This run uses the ASAP7 PDK with modified .lib files. The gates' delay, capacitance and power values were changed, so the results differ from those of the original ASAP7. The other PDK files (.lef, .gds, wire RC) are unchanged.

**src/rtl/cordic_pkg.sv**
```systemverilog
// Shared types and constants for the CORDIC request arbiter.
package cordic_pkg;

    localparam int DEFAULT_DATA_W = 16;

    localparam int SEL_SIN  = 0;
    localparam int SEL_COS  = 1;
    localparam int SEL_TAN  = 2;
    localparam int SEL_ATAN = 3;

    typedef enum logic [1:0] {
        IDLE,
        ISSUE,
        WAIT,
        DONE
    } cordic_state_t;

    function automatic logic sel_is_onehot(input logic [3:0] sel);
        return (sel == 4'(1 << SEL_SIN))  || (sel == 4'(1 << SEL_COS)) ||
               (sel == 4'(1 << SEL_TAN))  || (sel == 4'(1 << SEL_ATAN));
    endfunction

endpackage

```
**src/rtl/rr_arb2.sv**
```systemverilog
// Two-way round-robin grant with its last-granted pointer.
module rr_arb2 (
    input  logic       clk,
    input  logic       rst,
    input  logic [1:0] req,
    input  logic       update,
    input  logic       upd_id,
    output logic [1:0] grant,
    output logic       grant_id
);

    logic last_id;

    // Reset value 1 makes requester 0 the winner of the first contention.
    always_ff @(posedge clk or posedge rst) begin
        if (rst) begin
            last_id <= 1'b1;
        end else if (update) begin
            last_id <= upd_id;
        end
    end

    always_comb begin
        grant_id = 1'b0;
        grant    = '0;
        if (req == 2'b11) begin
            grant_id = ~last_id;
        end else begin
            grant_id = req[1];
        end
        if (req != 2'b00) begin
            grant = grant_id ? 2'b10 : 2'b01;
        end
    end

endmodule

```
**src/rtl/cordic_arb.sv**
```systemverilog
// Arbitrates two requesters onto one shared fixed-latency CORDIC core.
// Optional CORDIC_ARB_SELCHK_EN: non-one-hot selects bypass the core with res_err=1.
module cordic_arb
    import cordic_pkg::*;
#(
    parameter int LATENCY = 6,
    parameter int DATA_W  = DEFAULT_DATA_W
) (
    input  logic                   clk,
    input  logic                   rst,
    input  logic [1:0]             req_valid,
    output logic [1:0]             req_ready,
    input  logic [1:0][DATA_W-1:0] req_angle,
    input  logic [1:0][DATA_W-1:0] req_another,
    input  logic [1:0][3:0]        req_select,
    output logic                   core_start,
    output logic [DATA_W-1:0]      core_angle,
    output logic [DATA_W-1:0]      core_another,
    output logic [3:0]             core_select,
    input  logic [DATA_W-1:0]      core_out,
    output logic                   res_valid,
    output logic                   res_id,
    output logic [DATA_W-1:0]      res_data,
    output logic                   res_err,
    input  logic                   res_ready
);

    localparam int CNT_W = (LATENCY > 1) ? $clog2(LATENCY) : 1;
    localparam logic [CNT_W-1:0] CNT_LAST = CNT_W'(LATENCY - 1);

    cordic_state_t    state;
    cordic_state_t    state_nxt;
    logic [CNT_W-1:0] cnt;
    logic [1:0]       grant;
    logic             grant_id;
    logic             accept;
    logic             done_xfer;
    logic             sel_bad;

    assign accept    = (state == IDLE) && (req_valid != 2'b00);
    assign done_xfer = (state == DONE) && res_ready;

    rr_arb2 u_rr_arb2 (
        .clk      (clk),
        .rst      (rst),
        .req      (req_valid),
        .update   (done_xfer),
        .upd_id   (res_id),
        .grant    (grant),
        .grant_id (grant_id)
    );

`ifdef CORDIC_ARB_SELCHK_EN
    logic err_q;

    assign sel_bad = !sel_is_onehot(req_select[grant_id]);

    always_ff @(posedge clk or posedge rst) begin
        if (rst) begin
            err_q <= 1'b0;
        end else if (accept) begin
            err_q <= sel_bad;
        end
    end

    assign res_err = err_q;
`else
    assign sel_bad = 1'b0;
    assign res_err = 1'b0;
`endif

    always_ff @(posedge clk or posedge rst) begin
        if (rst) begin
            state <= IDLE;
        end else begin
            state <= state_nxt;
        end
    end

    always_comb begin
        state_nxt = state;
        case (state)
            IDLE:  if (req_valid != 2'b00) state_nxt = sel_bad ? DONE : ISSUE;
            ISSUE: state_nxt = WAIT;
            WAIT:  if (cnt == CNT_LAST) state_nxt = DONE;
            DONE:  if (res_ready) state_nxt = IDLE;
            default: state_nxt = IDLE;
        endcase
    end

    // rst also gates the ready path so every output reads 0 while reset is held.
    assign req_ready  = (state == IDLE && !rst) ? grant : 2'b00;
    assign core_start = (state == ISSUE);
    assign res_valid  = (state == DONE);

    always_ff @(posedge clk or posedge rst) begin
        if (rst) begin
            cnt          <= '0;
            core_angle   <= '0;
            core_another <= '0;
            core_select  <= '0;
            res_id       <= 1'b0;
            res_data     <= '0;
        end else begin
            if (accept) begin
                core_angle   <= req_angle[grant_id];
                core_another <= req_another[grant_id];
                core_select  <= req_select[grant_id];
                res_id       <= grant_id;
                if (sel_bad) begin
                    res_data <= '0;
                end
            end
            if (state == WAIT) begin
                if (cnt == CNT_LAST) begin
                    cnt      <= '0;
                    res_data <= core_out;
                end else begin
                    cnt <= cnt + 1'b1;
                end
            end
        end
    end

endmodule

```
**config.mk**
```make
export PLATFORM = asap7
export DESIGN_NAME = cordic_arb
export DESIGN_NICKNAME = d
export VERILOG_FILES = /design/src/rtl/cordic_pkg.sv /design/src/rtl/rr_arb2.sv /design/src/rtl/cordic_arb.sv
export SDC_FILE = /design/constraint.sdc
export NUM_CORES = 1
export LEC_CHECK = 0
export ABC_AREA = 1
export ABC_CLOCK_PERIOD_IN_PS = 400
export BC_NLDM_LIB_FILES = /design/modified/asap7sc7p5t_AO_RVT_FF_nldm_211120.lib /design/modified/asap7sc7p5t_INVBUF_RVT_FF_nldm_220122.lib /design/modified/asap7sc7p5t_OA_RVT_FF_nldm_211120.lib /design/modified/asap7sc7p5t_SIMPLE_RVT_FF_nldm_211120.lib /design/modified/asap7sc7p5t_SEQ_RVT_FF_nldm_220123.lib
export BUFFER_PORTS_ARGS = -buffer_cell BUFx3_ASAP7_75t_R
export CELL_PAD_IN_SITES_DETAIL_PLACEMENT = 0
export CELL_PAD_IN_SITES_GLOBAL_PLACEMENT = 1
export CORE_ASPECT_RATIO = 1.25
export CORE_MARGIN = 1.5
export CORE_UTILIZATION = 39
export CORNER = BC
export CTS_CLUSTER_SIZE = 25
export DETAILED_ROUTE_END_ITERATION = 8
export GPL_TIMING_DRIVEN = 0
export PLACE_DENSITY = 0.81
export RECOVER_POWER = 100
export SLEW_MARGIN = 10
export SYNTH_ARGS = -nofsm -noshare
export SYNTH_HDL_FRONTEND = slang
export SYNTH_SLANG_ARGS = --single-unit
```
**constraint.sdc**
```tcl
# times in ps, capacitances in fF
create_clock -name clk -period 400 [get_ports clk]
set_input_delay 80 -clock clk [delete_from_list [all_inputs] [get_ports clk]]
set_output_delay 80 -clock clk [all_outputs]
set_load 1 [all_outputs]
```
**asap7_excerpts/config.mk**
```make
# From asap7/config.mk (excerpt)
# The design's config.mk overrides what is set with ?=.
export DONT_USE_CELLS          = *x1p*_ASAP7* *xp*_ASAP7*
export DONT_USE_CELLS          += SDF* ICG*
export IO_PLACER_H             ?= M4
export IO_PLACER_V             ?= M5
export PLACE_DENSITY ?= 0.60
export MIN_ROUTING_LAYER       ?= M2
export MIN_CLK_ROUTING_LAYER   ?= M4
export MAX_ROUTING_LAYER       ?= M7
```
**asap7_excerpts/tech.lef**
```lef
# From asap7/lef/asap7_tech_1x_201209.lef (excerpt)
LAYER M2
  TYPE ROUTING ;
  DIRECTION HORIZONTAL ;
  WIDTH 0.018 ;
  PITCH 0.045 0.036 ;
END M2
LAYER M3
  TYPE ROUTING ;
  DIRECTION VERTICAL ;
  PITCH 0.036 ;
  WIDTH 0.018 ;
END M3
LAYER M4
  TYPE ROUTING ;
  DIRECTION HORIZONTAL ;
  PITCH 0.048 ;
  WIDTH 0.024 ;
END M4
LAYER M5
  TYPE ROUTING ;
  DIRECTION VERTICAL ;
  PITCH 0.048 ;
  WIDTH 0.024 ;
END M5
LAYER M6
  TYPE ROUTING ;
  DIRECTION HORIZONTAL ;
  PITCH 0.064 ;
  WIDTH 0.032 ;
END M6
LAYER M7
  TYPE ROUTING ;
  DIRECTION VERTICAL ;
  PITCH 0.064 ;
  WIDTH 0.032 ;
  TYPE ROUTING ;
  DIRECTION VERTICAL ;
END M7
# From asap7/lef/asap7sc7p5t_28_R_1x_220121a.lef (excerpt)
SITE asap7sc7p5t
  CLASS CORE ;
  SIZE 0.054 BY 0.270 ;
END asap7sc7p5t
```
**asap7_excerpts/setRC.tcl**
```tcl
# From asap7/setRC.tcl (excerpt)
# kohm/um and fF/um, for estimates until the routed wires are extracted.
set_layer_rc -layer M2 -resistance 4.62311E-02 -capacitance 1.84542E-01
set_layer_rc -layer M3 -resistance 3.63251E-02 -capacitance 1.53955E-01
set_layer_rc -layer M4 -resistance 2.03083E-02 -capacitance 1.89434E-01
set_layer_rc -layer M5 -resistance 1.93005E-02 -capacitance 1.71593E-01
set_layer_rc -layer M6 -resistance 1.18619E-02 -capacitance 1.76146E-01
set_layer_rc -layer M7 -resistance 1.25311E-02 -capacitance 1.47030E-01
set_wire_rc -signal -resistance 3.23151E-02 -capacitance 1.73323E-01
set_wire_rc -clock -resistance 5.13971E-02 -capacitance 1.44549E-01
```
**asap7_excerpts/modified/cells.lib**
```liberty
/* Modified .lib (not the original ASAP7 values) */
/* An excerpt, not the whole library; the values are the modified ones that the flow read. Cells:
   for some kinds of gate, the type with the most instances after synthesis. Some cells of the worst
   setup path after layout are included. Delay tables are given for some arcs of that path, cut to
   the rows and columns near its slews and loads. The other tables are samples, cut to their first
   index points. Units and nominal conditions, the same in each file, are given once. Other cells,
   attributes and tables are omitted. */
/* /design/modified/asap7sc7p5t_AO_RVT_FF_nldm_211120.lib (modified) */
library (asap7sc7p5t_AO_RVT_FF_nldm_211120) {
  delay_model : table_lookup;
  capacitive_load_unit (1,ff);
  leakage_power_unit : "1pW";
  time_unit : "1ps";
  voltage_unit : "1V";
  input_threshold_pct_fall : 50;
  input_threshold_pct_rise : 50;
  nom_voltage : 0.77;
  output_threshold_pct_fall : 50;
  output_threshold_pct_rise : 50;
  slew_lower_threshold_pct_fall : 10;
  slew_lower_threshold_pct_rise : 10;
  slew_upper_threshold_pct_fall : 90;
  slew_upper_threshold_pct_rise : 90;
  lu_table_template (delay_template_7x7_x1) {
    variable_1 : input_net_transition;
    variable_2 : total_output_net_capacitance;
  }
  power_lut_template (power_template_7x7_x1) {
    variable_1 : input_transition_time;
    variable_2 : total_output_net_capacitance;
  }
  cell (AOI21x1_ASAP7_75t_R) {
    area : 0.11664;
    leakage_power () {
      value : 117.957;
    }
    pin (Y) {
      direction : output;
      function : "(!A1 * !B) + (!A2 * !B)";
      max_capacitance : 23.04;
      timing () {
        related_pin : "A1";
        timing_sense : negative_unate;
        timing_type : combinational;
        cell_rise (delay_template_7x7_x1) {
          index_1 ("5, 10");
          index_2 ("0.36, 0.72");
          values ( \
            "5.72941, 6.7242", \
            "6.63202, 7.73791" \
          );
        }
      }
      internal_power () {
        related_pin : "B";
        when : "(!A1 * !A2)";
        rise_power (power_template_7x7_x1) {
          index_1 ("5, 10, 20");
          index_2 ("0.36, 0.72");
          values ( \
            "0.204624, 0.207637", \
            "0.20118, 0.202852", \
            "0.203855, 0.204453" \
          );
        }
      }
    }
    pin (A1) {
      direction : input;
      capacitance : 0.979434;
    }
    pin (A2) {
      direction : input;
      capacitance : 0.860918;
    }
    pin (B) {
      direction : input;
      capacitance : 0.98088;
    }
  }
}
/* /design/modified/asap7sc7p5t_INVBUF_RVT_FF_nldm_220122.lib (modified) */
library (asap7sc7p5t_INVBUF_RVT_FF_nldm_211120) {
  lu_table_template (delay_template_7x7_x1) {
    variable_1 : input_net_transition;
    variable_2 : total_output_net_capacitance;
  }
  cell (BUFx2_ASAP7_75t_R) {
    area : 0.0729;
    pin (Y) {
      direction : output;
      function : "A";
      max_capacitance : 92.16;
      timing () {
        related_pin : "A";
        timing_sense : positive_unate;
        timing_type : combinational;
        cell_rise (delay_template_7x7_x1) {
          index_1 ("10, 20");
          index_2 ("1.44, 2.88");
          values ( \
            "14.5188, 16.8487", \
            "17.2788, 19.5942" \
          );
        }
      }
    }
    pin (A) {
      direction : input;
      capacitance : 0.461634;
    }
  }
  cell (BUFx3_ASAP7_75t_R) {
    area : 0.08748;
    pin (Y) {
      direction : output;
      function : "A";
      max_capacitance : 92.16;
      timing () {
        related_pin : "A";
        timing_sense : positive_unate;
        timing_type : combinational;
        cell_fall (delay_template_7x7_x1) {
          index_1 ("5, 10");
          index_2 ("1.44, 2.88");
          values ( \
            "12.2971, 13.9236", \
            "13.9271, 15.5548" \
          );
        }
      }
    }
    pin (A) {
      direction : input;
      capacitance : 0.55481;
    }
  }
  cell (BUFx6f_ASAP7_75t_R) {
    area : 0.1458;
    leakage_power () {
      value : 380.958;
    }
    pin (Y) {
      direction : output;
      function : "A";
      max_capacitance : 184.32;
    }
    pin (A) {
      direction : input;
      capacitance : 1.06653;
    }
  }
  cell (INVx1_ASAP7_75t_R) {
    area : 0.04374;
    leakage_power () {
      value : 45.0104;
    }
    pin (Y) {
      direction : output;
      function : "!A";
      max_capacitance : 46.08;
      timing () {
        related_pin : "A";
        timing_sense : negative_unate;
        timing_type : combinational;
        cell_rise (delay_template_7x7_x1) {
          index_1 ("5, 10, 20");
          index_2 ("11.52, 23.04");
          values ( \
            "50.4165, 95.7147", \
            "52.9043, 98.0718", \
            "58.0675, 103.13" \
          );
        }
      }
    }
    pin (A) {
      direction : input;
      capacitance : 0.485438;
    }
  }
}
/* /design/modified/asap7sc7p5t_SIMPLE_RVT_FF_nldm_211120.lib (modified) */
library (asap7sc7p5t_SIMPLE_RVT_FF_nldm_250407) {
  lu_table_template (delay_template_7x7) {
    variable_1 : input_net_transition;
    variable_2 : total_output_net_capacitance;
  }
  power_lut_template (power_template_7x7) {
    variable_1 : input_transition_time;
    variable_2 : total_output_net_capacitance;
  }
  cell (AND2x2_ASAP7_75t_R) {
    area : 0.08748;
    cell_leakage_power : 201.057;
    leakage_power () {
      value : 201.057;
    }
    pin (Y) {
      direction : output;
      function : "(A * B)";
      max_capacitance : 92.16;
    }
    pin (A) {
      direction : input;
      capacitance : 0.469387;
    }
    pin (B) {
      direction : input;
      capacitance : 0.478919;
    }
  }
  cell (AND3x1_ASAP7_75t_R) {
    area : 0.08748;
    pin (Y) {
      direction : output;
      function : "(A * B * C)";
      max_capacitance : 46.08;
      timing () {
        related_pin : "C";
        timing_sense : positive_unate;
        timing_type : combinational;
        cell_rise (delay_template_7x7) {
          index_1 ("160, 320");
          index_2 ("0.72, 1.44");
          values ( \
            "35.3937, 39.2539", \
            "41.1923, 45.503" \
          );
        }
      }
    }
    pin (A) {
      direction : input;
      capacitance : 0.542257;
    }
    pin (B) {
      direction : input;
      capacitance : 0.508331;
    }
    pin (C) {
      direction : input;
      capacitance : 0.535696;
    }
  }
  cell (NAND2x1_ASAP7_75t_R) {
    area : 0.08748;
    cell_leakage_power : 131.441;
    leakage_power () {
      value : 131.441;
    }
    pin (Y) {
      direction : output;
      function : "(!A) + (!B)";
      max_capacitance : 46.08;
      timing () {
        related_pin : "A";
        timing_sense : negative_unate;
        timing_type : combinational;
        cell_rise (delay_template_7x7) {
          index_1 ("5, 10");
          index_2 ("0.72, 1.44");
          values ( \
            "10.6243, 13.3674", \
            "12.8698, 15.6292" \
          );
        }
      }
    }
    pin (A) {
      direction : input;
      capacitance : 0.863184;
    }
    pin (B) {
      direction : input;
      capacitance : 0.86444;
    }
  }
  cell (NOR2x1_ASAP7_75t_R) {
    area : 0.08748;
    cell_leakage_power : 85.7823;
    leakage_power () {
      value : 85.7823;
    }
    pin (Y) {
      direction : output;
      function : "(!A * !B)";
      max_capacitance : 46.08;
      timing () {
        related_pin : "A";
        timing_sense : negative_unate;
        timing_type : combinational;
        cell_rise (delay_template_7x7) {
          index_1 ("5, 10");
          index_2 ("0.72, 1.44, 2.88");
          values ( \
            "8.3746, 10.7062, 15.2666", \
            "9.87886, 12.2849, 16.8681" \
          );
        }
      }
      internal_power () {
        related_pin : "B";
        rise_power (power_template_7x7) {
          index_1 ("5, 10, 20");
          index_2 ("0.72, 1.44, 2.88");
          values ( \
            "0.530327, 0.542583, 0.55244", \
            "0.516701, 0.526865, 0.540259", \
            "0.514293, 0.51945, 0.527992" \
          );
        }
      }
    }
    pin (A) {
      direction : input;
      capacitance : 0.838869;
    }
    pin (B) {
      direction : input;
      capacitance : 0.850226;
    }
  }
  cell (OR2x2_ASAP7_75t_R) {
    area : 0.08748;
    cell_leakage_power : 135.635;
    leakage_power () {
      value : 135.635;
    }
    pin (Y) {
      direction : output;
      function : "(A) + (B)";
      max_capacitance : 92.16;
      timing () {
        related_pin : "A";
        timing_sense : positive_unate;
        timing_type : combinational;
        cell_rise (delay_template_7x7) {
          index_1 ("5, 10, 20");
          index_2 ("1.44, 2.88, 5.76");
          values ( \
            "14.2837, 16.639, 20.7911", \
            "15.8444, 18.1936, 22.3534", \
            "18.7859, 21.135, 25.2838" \
          );
        }
      }
    }
    pin (A) {
      direction : input;
      capacitance : 0.407624;
    }
    pin (B) {
      direction : input;
      capacitance : 0.40615;
    }
  }
  cell (TIEHIx1_ASAP7_75t_R) {
    area : 0.04374;
    cell_leakage_power : 1.72969;
    leakage_power () {
      value : 1.72969;
    }
    pin (H) {
      direction : output;
      function : "1";
    }
  }
  cell (XOR2x2_ASAP7_75t_R) {
    area : 0.16038;
    cell_leakage_power : 268.124;
    leakage_power () {
      value : 268.124;
    }
    pin (Y) {
      direction : output;
      function : "(A * !B) + (!A * B)";
      max_capacitance : 92.16;
      timing () {
        related_pin : "A";
        timing_sense : non_unate;
        timing_type : combinational;
        cell_rise (delay_template_7x7) {
          index_1 ("5, 10");
          index_2 ("1.44, 2.88");
          values ( \
            "33.094, 36.7978", \
            "35.1961, 38.9058" \
          );
        }
      }
    }
    pin (A) {
      direction : input;
      capacitance : 0.926118;
    }
    pin (B) {
      direction : input;
      capacitance : 1.00602;
    }
  }
}
/* /design/modified/asap7sc7p5t_SEQ_RVT_FF_nldm_220123.lib (modified) */
library (asap7sc7p5t_SEQ_RVT_FF_nldm_220123) {
  lu_table_template (delay_template_7x7) {
    variable_1 : input_net_transition;
    variable_2 : total_output_net_capacitance;
  }
  power_lut_template (passive_power_template_7x1) {
    variable_1 : input_transition_time;
  }
  cell (DFFASRHQNx1_ASAP7_75t_R) {
    area : 0.37908;
    leakage_power () {
      value : 297.447;
    }
    pin (QN) {
      direction : output;
      function : "IQN";
      max_capacitance : 46.08;
      timing () {
        related_pin : "CLK";
        timing_sense : non_unate;
        timing_type : rising_edge;
        cell_rise (delay_template_7x7) {
          index_1 ("5, 10, 20");
          index_2 ("0.72, 1.44, 2.88");
          values ( \
            "35.8356, 39.2615, 44.9162", \
            "37.3052, 40.741, 46.3984", \
            "39.9318, 43.3679, 49.0249" \
          );
        }
      }
    }
    pin (CLK) {
      direction : input;
      capacitance : 0.352206;
      internal_power () {
        when : "(!D * !RESETN * !SETN * !QN)";
        rise_power (passive_power_template_7x1) {
          index_1 ("5, 10");
          values ( \
            "0.197355, 0.194499" \
          );
        }
      }
    }
    pin (D) {
      direction : input;
      capacitance : 0.4364;
    }
    pin (RESETN) {
      direction : input;
      capacitance : 0.562036;
    }
    pin (SETN) {
      direction : input;
      capacitance : 0.815122;
    }
    ff (IQN,IQNN) {
      clear : "!SETN";
      clocked_on : "CLK";
      next_state : "!D";
      preset : "!RESETN";
    }
  }
}
```
The following results are with the modified .lib, not the original.
# After elaboration in Yosys (flattened, before gate mapping)
# Index checks and enable logic that the tools add are counted.
dict set report totals {
  ff_bits 59
  elab_cells 44
  inputBits 93
}
dict set report classes {
  n_bitwise 1
  n_reduce_logical 8
  magnitude_cmp 1
  mux 17
  add_sub_neg 1
  eq_ne 8
}
# operator count
set ops {}
lappend ops {{16-bit 2-to-1 mux} 6}
lappend ops {{2-bit 2-to-1 mux} 6}
lappend ops {{4-bit 2-to-1 mux} 2}
lappend ops {{2-bit case mux with 4 select lines} 1}
lappend ops {{2-bit == test (second input constant)} 3}
lappend ops {{2-bit by 1-bit != test with 1-bit output (second input constant)} 2}
lappend ops {{3-bit by 1-bit adder with 3-bit output (second input constant)} 1}
lappend ops {{3-bit == test (second input constant)} 1}
lappend ops {{1-bit logical AND} 3}
lappend ops {{3-bit 2-to-1 mux} 1}
lappend ops {{3-bit AND reduction} 1}
lappend ops {{2-bit by 1-bit == test with 1-bit output (second input constant)} 1}
lappend ops {{2-bit zero test} 1}
lappend ops {{1-bit by 2-bit less-than comparator with 1-bit output (second input constant)} 1}
lappend ops {{2-bit != test (second input constant)} 1}
lappend ops {{2-bit AND reduction} 1}
lappend ops {{2-bit nonzero test} 1}
lappend ops {{1-bit zero test} 1}
lappend ops {{1-bit 2-to-1 mux} 1}
lappend ops {{1-bit inverter} 1}

# Logic depth before layout (Yosys ltp)
dict set report depth {
  word_depth 5
  mapped_depth 7
  mapped_depth_nobuf 5
}

# By module
# From an unflattened synthesis, not the netlist that was laid out.
dict set report hier_totals {
  cells_unflattened 381
  area_unflattened_um2 51.788
}
# module cells_each area_per_inst_um2 n_inst seq_area_each_um2
set modules_own_cells {}
lappend modules_own_cells {cordic_arb 369 50.563 1 21.987}
lappend modules_own_cells {rr_arb2 12 1.225 1 0.379}

# Worst setup path before layout
# Ideal clock, no wire load.
dict set report synth_timing {
  path_kind {input to output}
  from {input rst}
  to {output req_ready[0]}
  path_stages 2
  t_arrival_ps 260.6
  t_required_ps 320.0
  path_buffers 0
  path_slack_ps 59.4
  cell_sequence {INVx1 -> AND3x1}
}
dict set report synth_via {
  elab_chain_len 3
}
# element line_no
set synth_lines {}
lappend synth_lines {{start, declared} cordic_arb.sv:10} ;# input logic rst,
lappend synth_lines {{1-bit zero test (no line)} --}
lappend synth_lines {{1-bit logical AND} cordic_arb.sv:92} ;# assign req_ready = (state == IDLE && !rst) ? grant : 2'b00;
lappend synth_lines {{2-bit 2-to-1 mux} cordic_arb.sv:92}
lappend synth_lines {{end, declared} cordic_arb.sv:12} ;# output logic [1:0] req_ready,
# Every way passes these cells.

# Final worst setup path
dict set report layout_timing {
  from {input rst}
  to {output req_ready[1]}
}
# Same word-level chain as after synthesis.

# Cells and area after synthesis, for the excerpt's cell types
# cell count area_um2
set synth_cell_usage {}
lappend synth_cell_usage {NOR2x1 114 9.973}
lappend synth_cell_usage {INVx1 112 4.899}
lappend synth_cell_usage {AOI21x1 75 8.748}
lappend synth_cell_usage {DFFASRHQNx1 59 22.366}
lappend synth_cell_usage {NAND2x1 38 3.324}
lappend synth_cell_usage {BUFx6f 9 1.312}
lappend synth_cell_usage {BUFx2 7 0.510}
lappend synth_cell_usage {BUFx3 4 0.350}
lappend synth_cell_usage {AND2x2 3 0.262}
lappend synth_cell_usage {AND3x1 3 0.262}
lappend synth_cell_usage {XOR2x2 1 0.160}
lappend synth_cell_usage {OR2x2 1 0.087}
lappend synth_cell_usage {TIEHIx1 1 0.044}
lappend synth_cell_usage {{types not in the excerpt (8)} 12 1.239}
lappend synth_cell_usage {total 439 53.538}

# Slew, load and delay along the final worst setup path
# With extracted wires. A load is pins plus wire; the timer also models wire resistance, so a delay can differ from the table's value at that load.
dict set report layout_launch {
  path_kind {input to output}
  port_arrival_ps 80.0
}
# cell arc edge_in_out wire_delay_in_ps input_slew_ps load_cap_fF cell_delay_ps out_arrival_ps
set layout_path_arcs {}
lappend layout_path_arcs {BUFx3 {A to Y} {fall to fall} 0.0 0.1 0.51 9.7 89.7}
lappend layout_path_arcs {INVx1 {A to Y} {fall to rise} 0.0 4.4 21.95 86.0 175.7}
lappend layout_path_arcs {AND3x1 {C to Y} {rise to rise} 10.9 214.0 0.71 37.3 223.9}
lappend layout_path_arcs {BUFx2 {A to Y} {rise to rise} 0.1 15.5 1.34 15.8 239.8}
dict set report layout_path_end {
  t_arrival_ps 240.0
  t_required_ps 320.0
  path_slack_ps 80.0
}

The following results are with the modified .lib, not the original.
==> impl_metrics.ini <==
[die]
die_x_um = 13.48
initial_utilization = 0.3964
pin_count = 151
fp.coreArea_um2 = 135.1
design.die.area_um2 = 217.0
num_rows = 48
die_h_um = 16.10

[global_routing]
first_global_vias = 4064
groute.usage.overall = 0.06946
overflow = 0
wire_length_of_the_first_global_routing_pass_um = 1949
grt_max_degree = 33

[critical_path]
crit_required_ps = 320
register_to_register_setup_slack_ps = 201
worst-path-max-fanout = 30
startpoint_of_the_most_critical_setup_path = rst
worstPathArrival_ps = 240
r2r_start = state[0]$_DFFE_PP0P_
critPathCaptureType = output port
timing.critical_path.to = req_ready[1]
crit_slowest_cell = INVx1
cp_slowest_stage_delay_ps = 86
worstReg2RegEnd = res_data[4]$_DFFE_PP0P_
critical_path.startpoint_type = primary input
worstSetupPathType = primary input to output port
timing.critical_path.cells = BUFx3, INVx1, AND3x1, BUFx2
reg2regPathDepth = 6

[placed_design]
placedInstanceArea_um2 = 72.24
hpwlAfterDp_um = 1005
quantity_of_i_o_buffers_inserted_on_ports = 149
gpl.final_weighted_congestion = 0.5170

[route]
detailedRoute.firstIterationViolations = 52
m3RoutedLength_um = 525
postRouteWirelength_um = 1213
wire_per_inst_um = 1.598
detail-route-antenna-nets = 0
vias_per_cell = 5.211
drt_drc_violations_left = 0
route.m4.wl_um = 142
m2Wirelength_um = 451
drt-pass1-iter-count = 2
vias = 3955

[logic_synthesis]
synth_area_leader_cell = DFFASRHQNx1
largest_family_of_logic_cells_by_synthesized_area = simple AND/OR/NAND/NOR gates
post_synth_fa_ha_maj_area_fraction = 0
synthSimpleGateAreaFrac = 0.2726
async_flop_share = 1.000
synth.cell_area_um2 = 53.54
synth.yosys.seq_area_share = 0.4178
synthesis.instances = 439
synth_ff_type = DFFASRHQNx1
synth-warning-count = 1
ys_ff_latch = 59
synth_commonest_cells = NOR2x1, INVx1, AOI21x1, DFFASRHQNx1, NAND2x1
post-synth-top-area-fraction = 0.4178
cell_types_with_the_largest_area_share_after_synthesis = DFFASRHQNx1, NOR2x1, AOI21x1
synthesis.area_per_instance_um2 = 0.1220
netlist-cell-type-count = 21
most_common_cell_in_the_synthesized_netlist = NOR2x1
post_synth_xor_area_fraction = 0.002996
fraction_of_the_mapped_netlist_area_in_compound_gates = 0.1667

[cells_and_area]
drive_gt1_frac = 0.2926
fillerInstances = 850
layout_nets = 751
stdcell_area_um2 = 72.30
antenna-diode-count = 0
area_delta_synth_final_pct = 35.05

[clock_network]
tritoncts = done
worst_setup_hold_path_clk_slew_ps = 13
clk_root_buffer_cell = BUFx4
worstSkewPairLatency_ps = 42
number_of_clock_buffers_inserted_by_tritoncts = 9
post-cts-setup-buffer-count = 0
cts_hold_repair.buffers = 0
cts_resized = 0
cts.sink_count = 59
cts_buffer_depth = 2
cts_max_level = 3

[timing]
hold_fails_final_rpt = 0
rsz0062_at_grt = false
final_period_minus_worst_setup_slack_ps = 320.0
setup_viol = 0
relSlewSlack = 0.3305
timing.final.max_slew_violations = 0
timing.clock.skew_ps = 1.804
tightest_slew_ps = 214.2
setup_tns_ps = 0
achievable-frequency_mhz = 3125
layout_worst_path_cycle_share = 0.7999

[pwr]
power_density_nw_per_um2 = 13400
design_power_total_w = 0.0009692
p_leak_nw = 55.13
max-vdd-ir-drop_mv = 4.391

[hold_path]
class_of_the_most_critical_hold_timing_path = flop to flop

[run]
maxCapViolCount = 0

[status]
run_status = finished clean
layout by cell type (no fill, tap or decap), types with 2 or more instances in the layout:
cell type / n
AND3x1: 3
NAND2x1: 39
BUFx6f: 5
BUFx3: 95
AOI21x1: 75
BUFx2: 75
AO21x1: 2
BUFx8: 2
BUFx4: 9
AND2x2: 3
TIEHIx1: 59
DFFASRHQNx1: 59
INVx1: 114
NOR2x1: 115
cell type report:
class / count / area, µm² / area share
Buffer: 21 / 1.837 / 0.02541
Clock buffer: 16 / 1.779 / 0.02460
Inverter: 115 / 5.059 / 0.06997
Multi-Input combinational cell: 242 / 23.56 / 0.3259
Sequential cell: 59 / 22.37 / 0.3093
Tap cell: 96 / 2.799 / 0.03872
Tie cell: 60 / 2.624 / 0.03630
Timing Repair Buffer: 150 / 12.28 / 0.1698
where the power goes:
| group | switching, W | internal [W] | total [W] |
|---|---|---|---|
| Sequential | 0.0000320 | 0.000234 | 0.000266 |
| Combinational | 0.000330 | 0.000226 | 0.000556 |
| Clock | 0.0000613 | 0.0000858 | 0.000147 |
| Total | 0.000423 | 0.000546 | 0.000969 |
cells by family after synthesis:
| group | after synthesis |
|---|---|
| AND/OR/NAND/NOR | 164 |
| buffers and inverters | 136 |
| AO/OA/AOI/OAI | 77 |
| flip-flops | 59 |
| other | 2 |
| XOR/XNOR | 1 |
metrics by stage:
stage	worst slack [ps]	std cells	hold slack [ps]	utilization
finish	80.04	759	41.26	0.5353
floorplan	59.41	497	37.54	-
global placement	-28.15	742	40.39	0.5324
global route	64.60	759	43.35	0.5353
detailed placement	124.8	743	41.35	0.5349
CTS	124.3	759	41.70	0.5480
per-layer routing:
layer  vias to the layer above  GRT usage  share of wire
M1                        1642          -              -
M2                        1989     0.1428           0.37
M3                         235     0.1266           0.43
M4                          89    0.04115           0.12
M5                           0    0.03372          0.077
M6                           0          0              0
M7                           -          0              0
critical path: cells and delay by family:
family,cells,cell delay (ps)
buf+inv,3,111
simple gates,1,37
state kept, by name (all words and copies together) (netlist names):
register / count
cnt: 3
core_angle: 16
core_another: 16
core_select: 4
res_data: 16
res_id: 1
state: 2
u_rr_arb2.last_id: 1
worst min path at each step:
stage | end | cells past startpoint | start | slack, ps
after floorplan | u_rr_arb2.last_id$_DFFE_PP1P_ | 1 | res_id$_DFFE_PP0P_ | 38
after global placement | u_rr_arb2.last_id$_DFFE_PP1P_ | 1 | res_id$_DFFE_PP0P_ | 40
after detailed placement | u_rr_arb2.last_id$_DFFE_PP1P_ | 1 | res_id$_DFFE_PP0P_ | 41
after CTS | u_rr_arb2.last_id$_DFFE_PP1P_ | 1 | res_id$_DFFE_PP0P_ | 42
after global routing | u_rr_arb2.last_id$_DFFE_PP1P_ | 1 | res_id$_DFFE_PP0P_ | 43
final | u_rr_arb2.last_id$_DFFE_PP1P_ | 1 | res_id$_DFFE_PP0P_ | 41
Power figures use the tool's default switching activity.
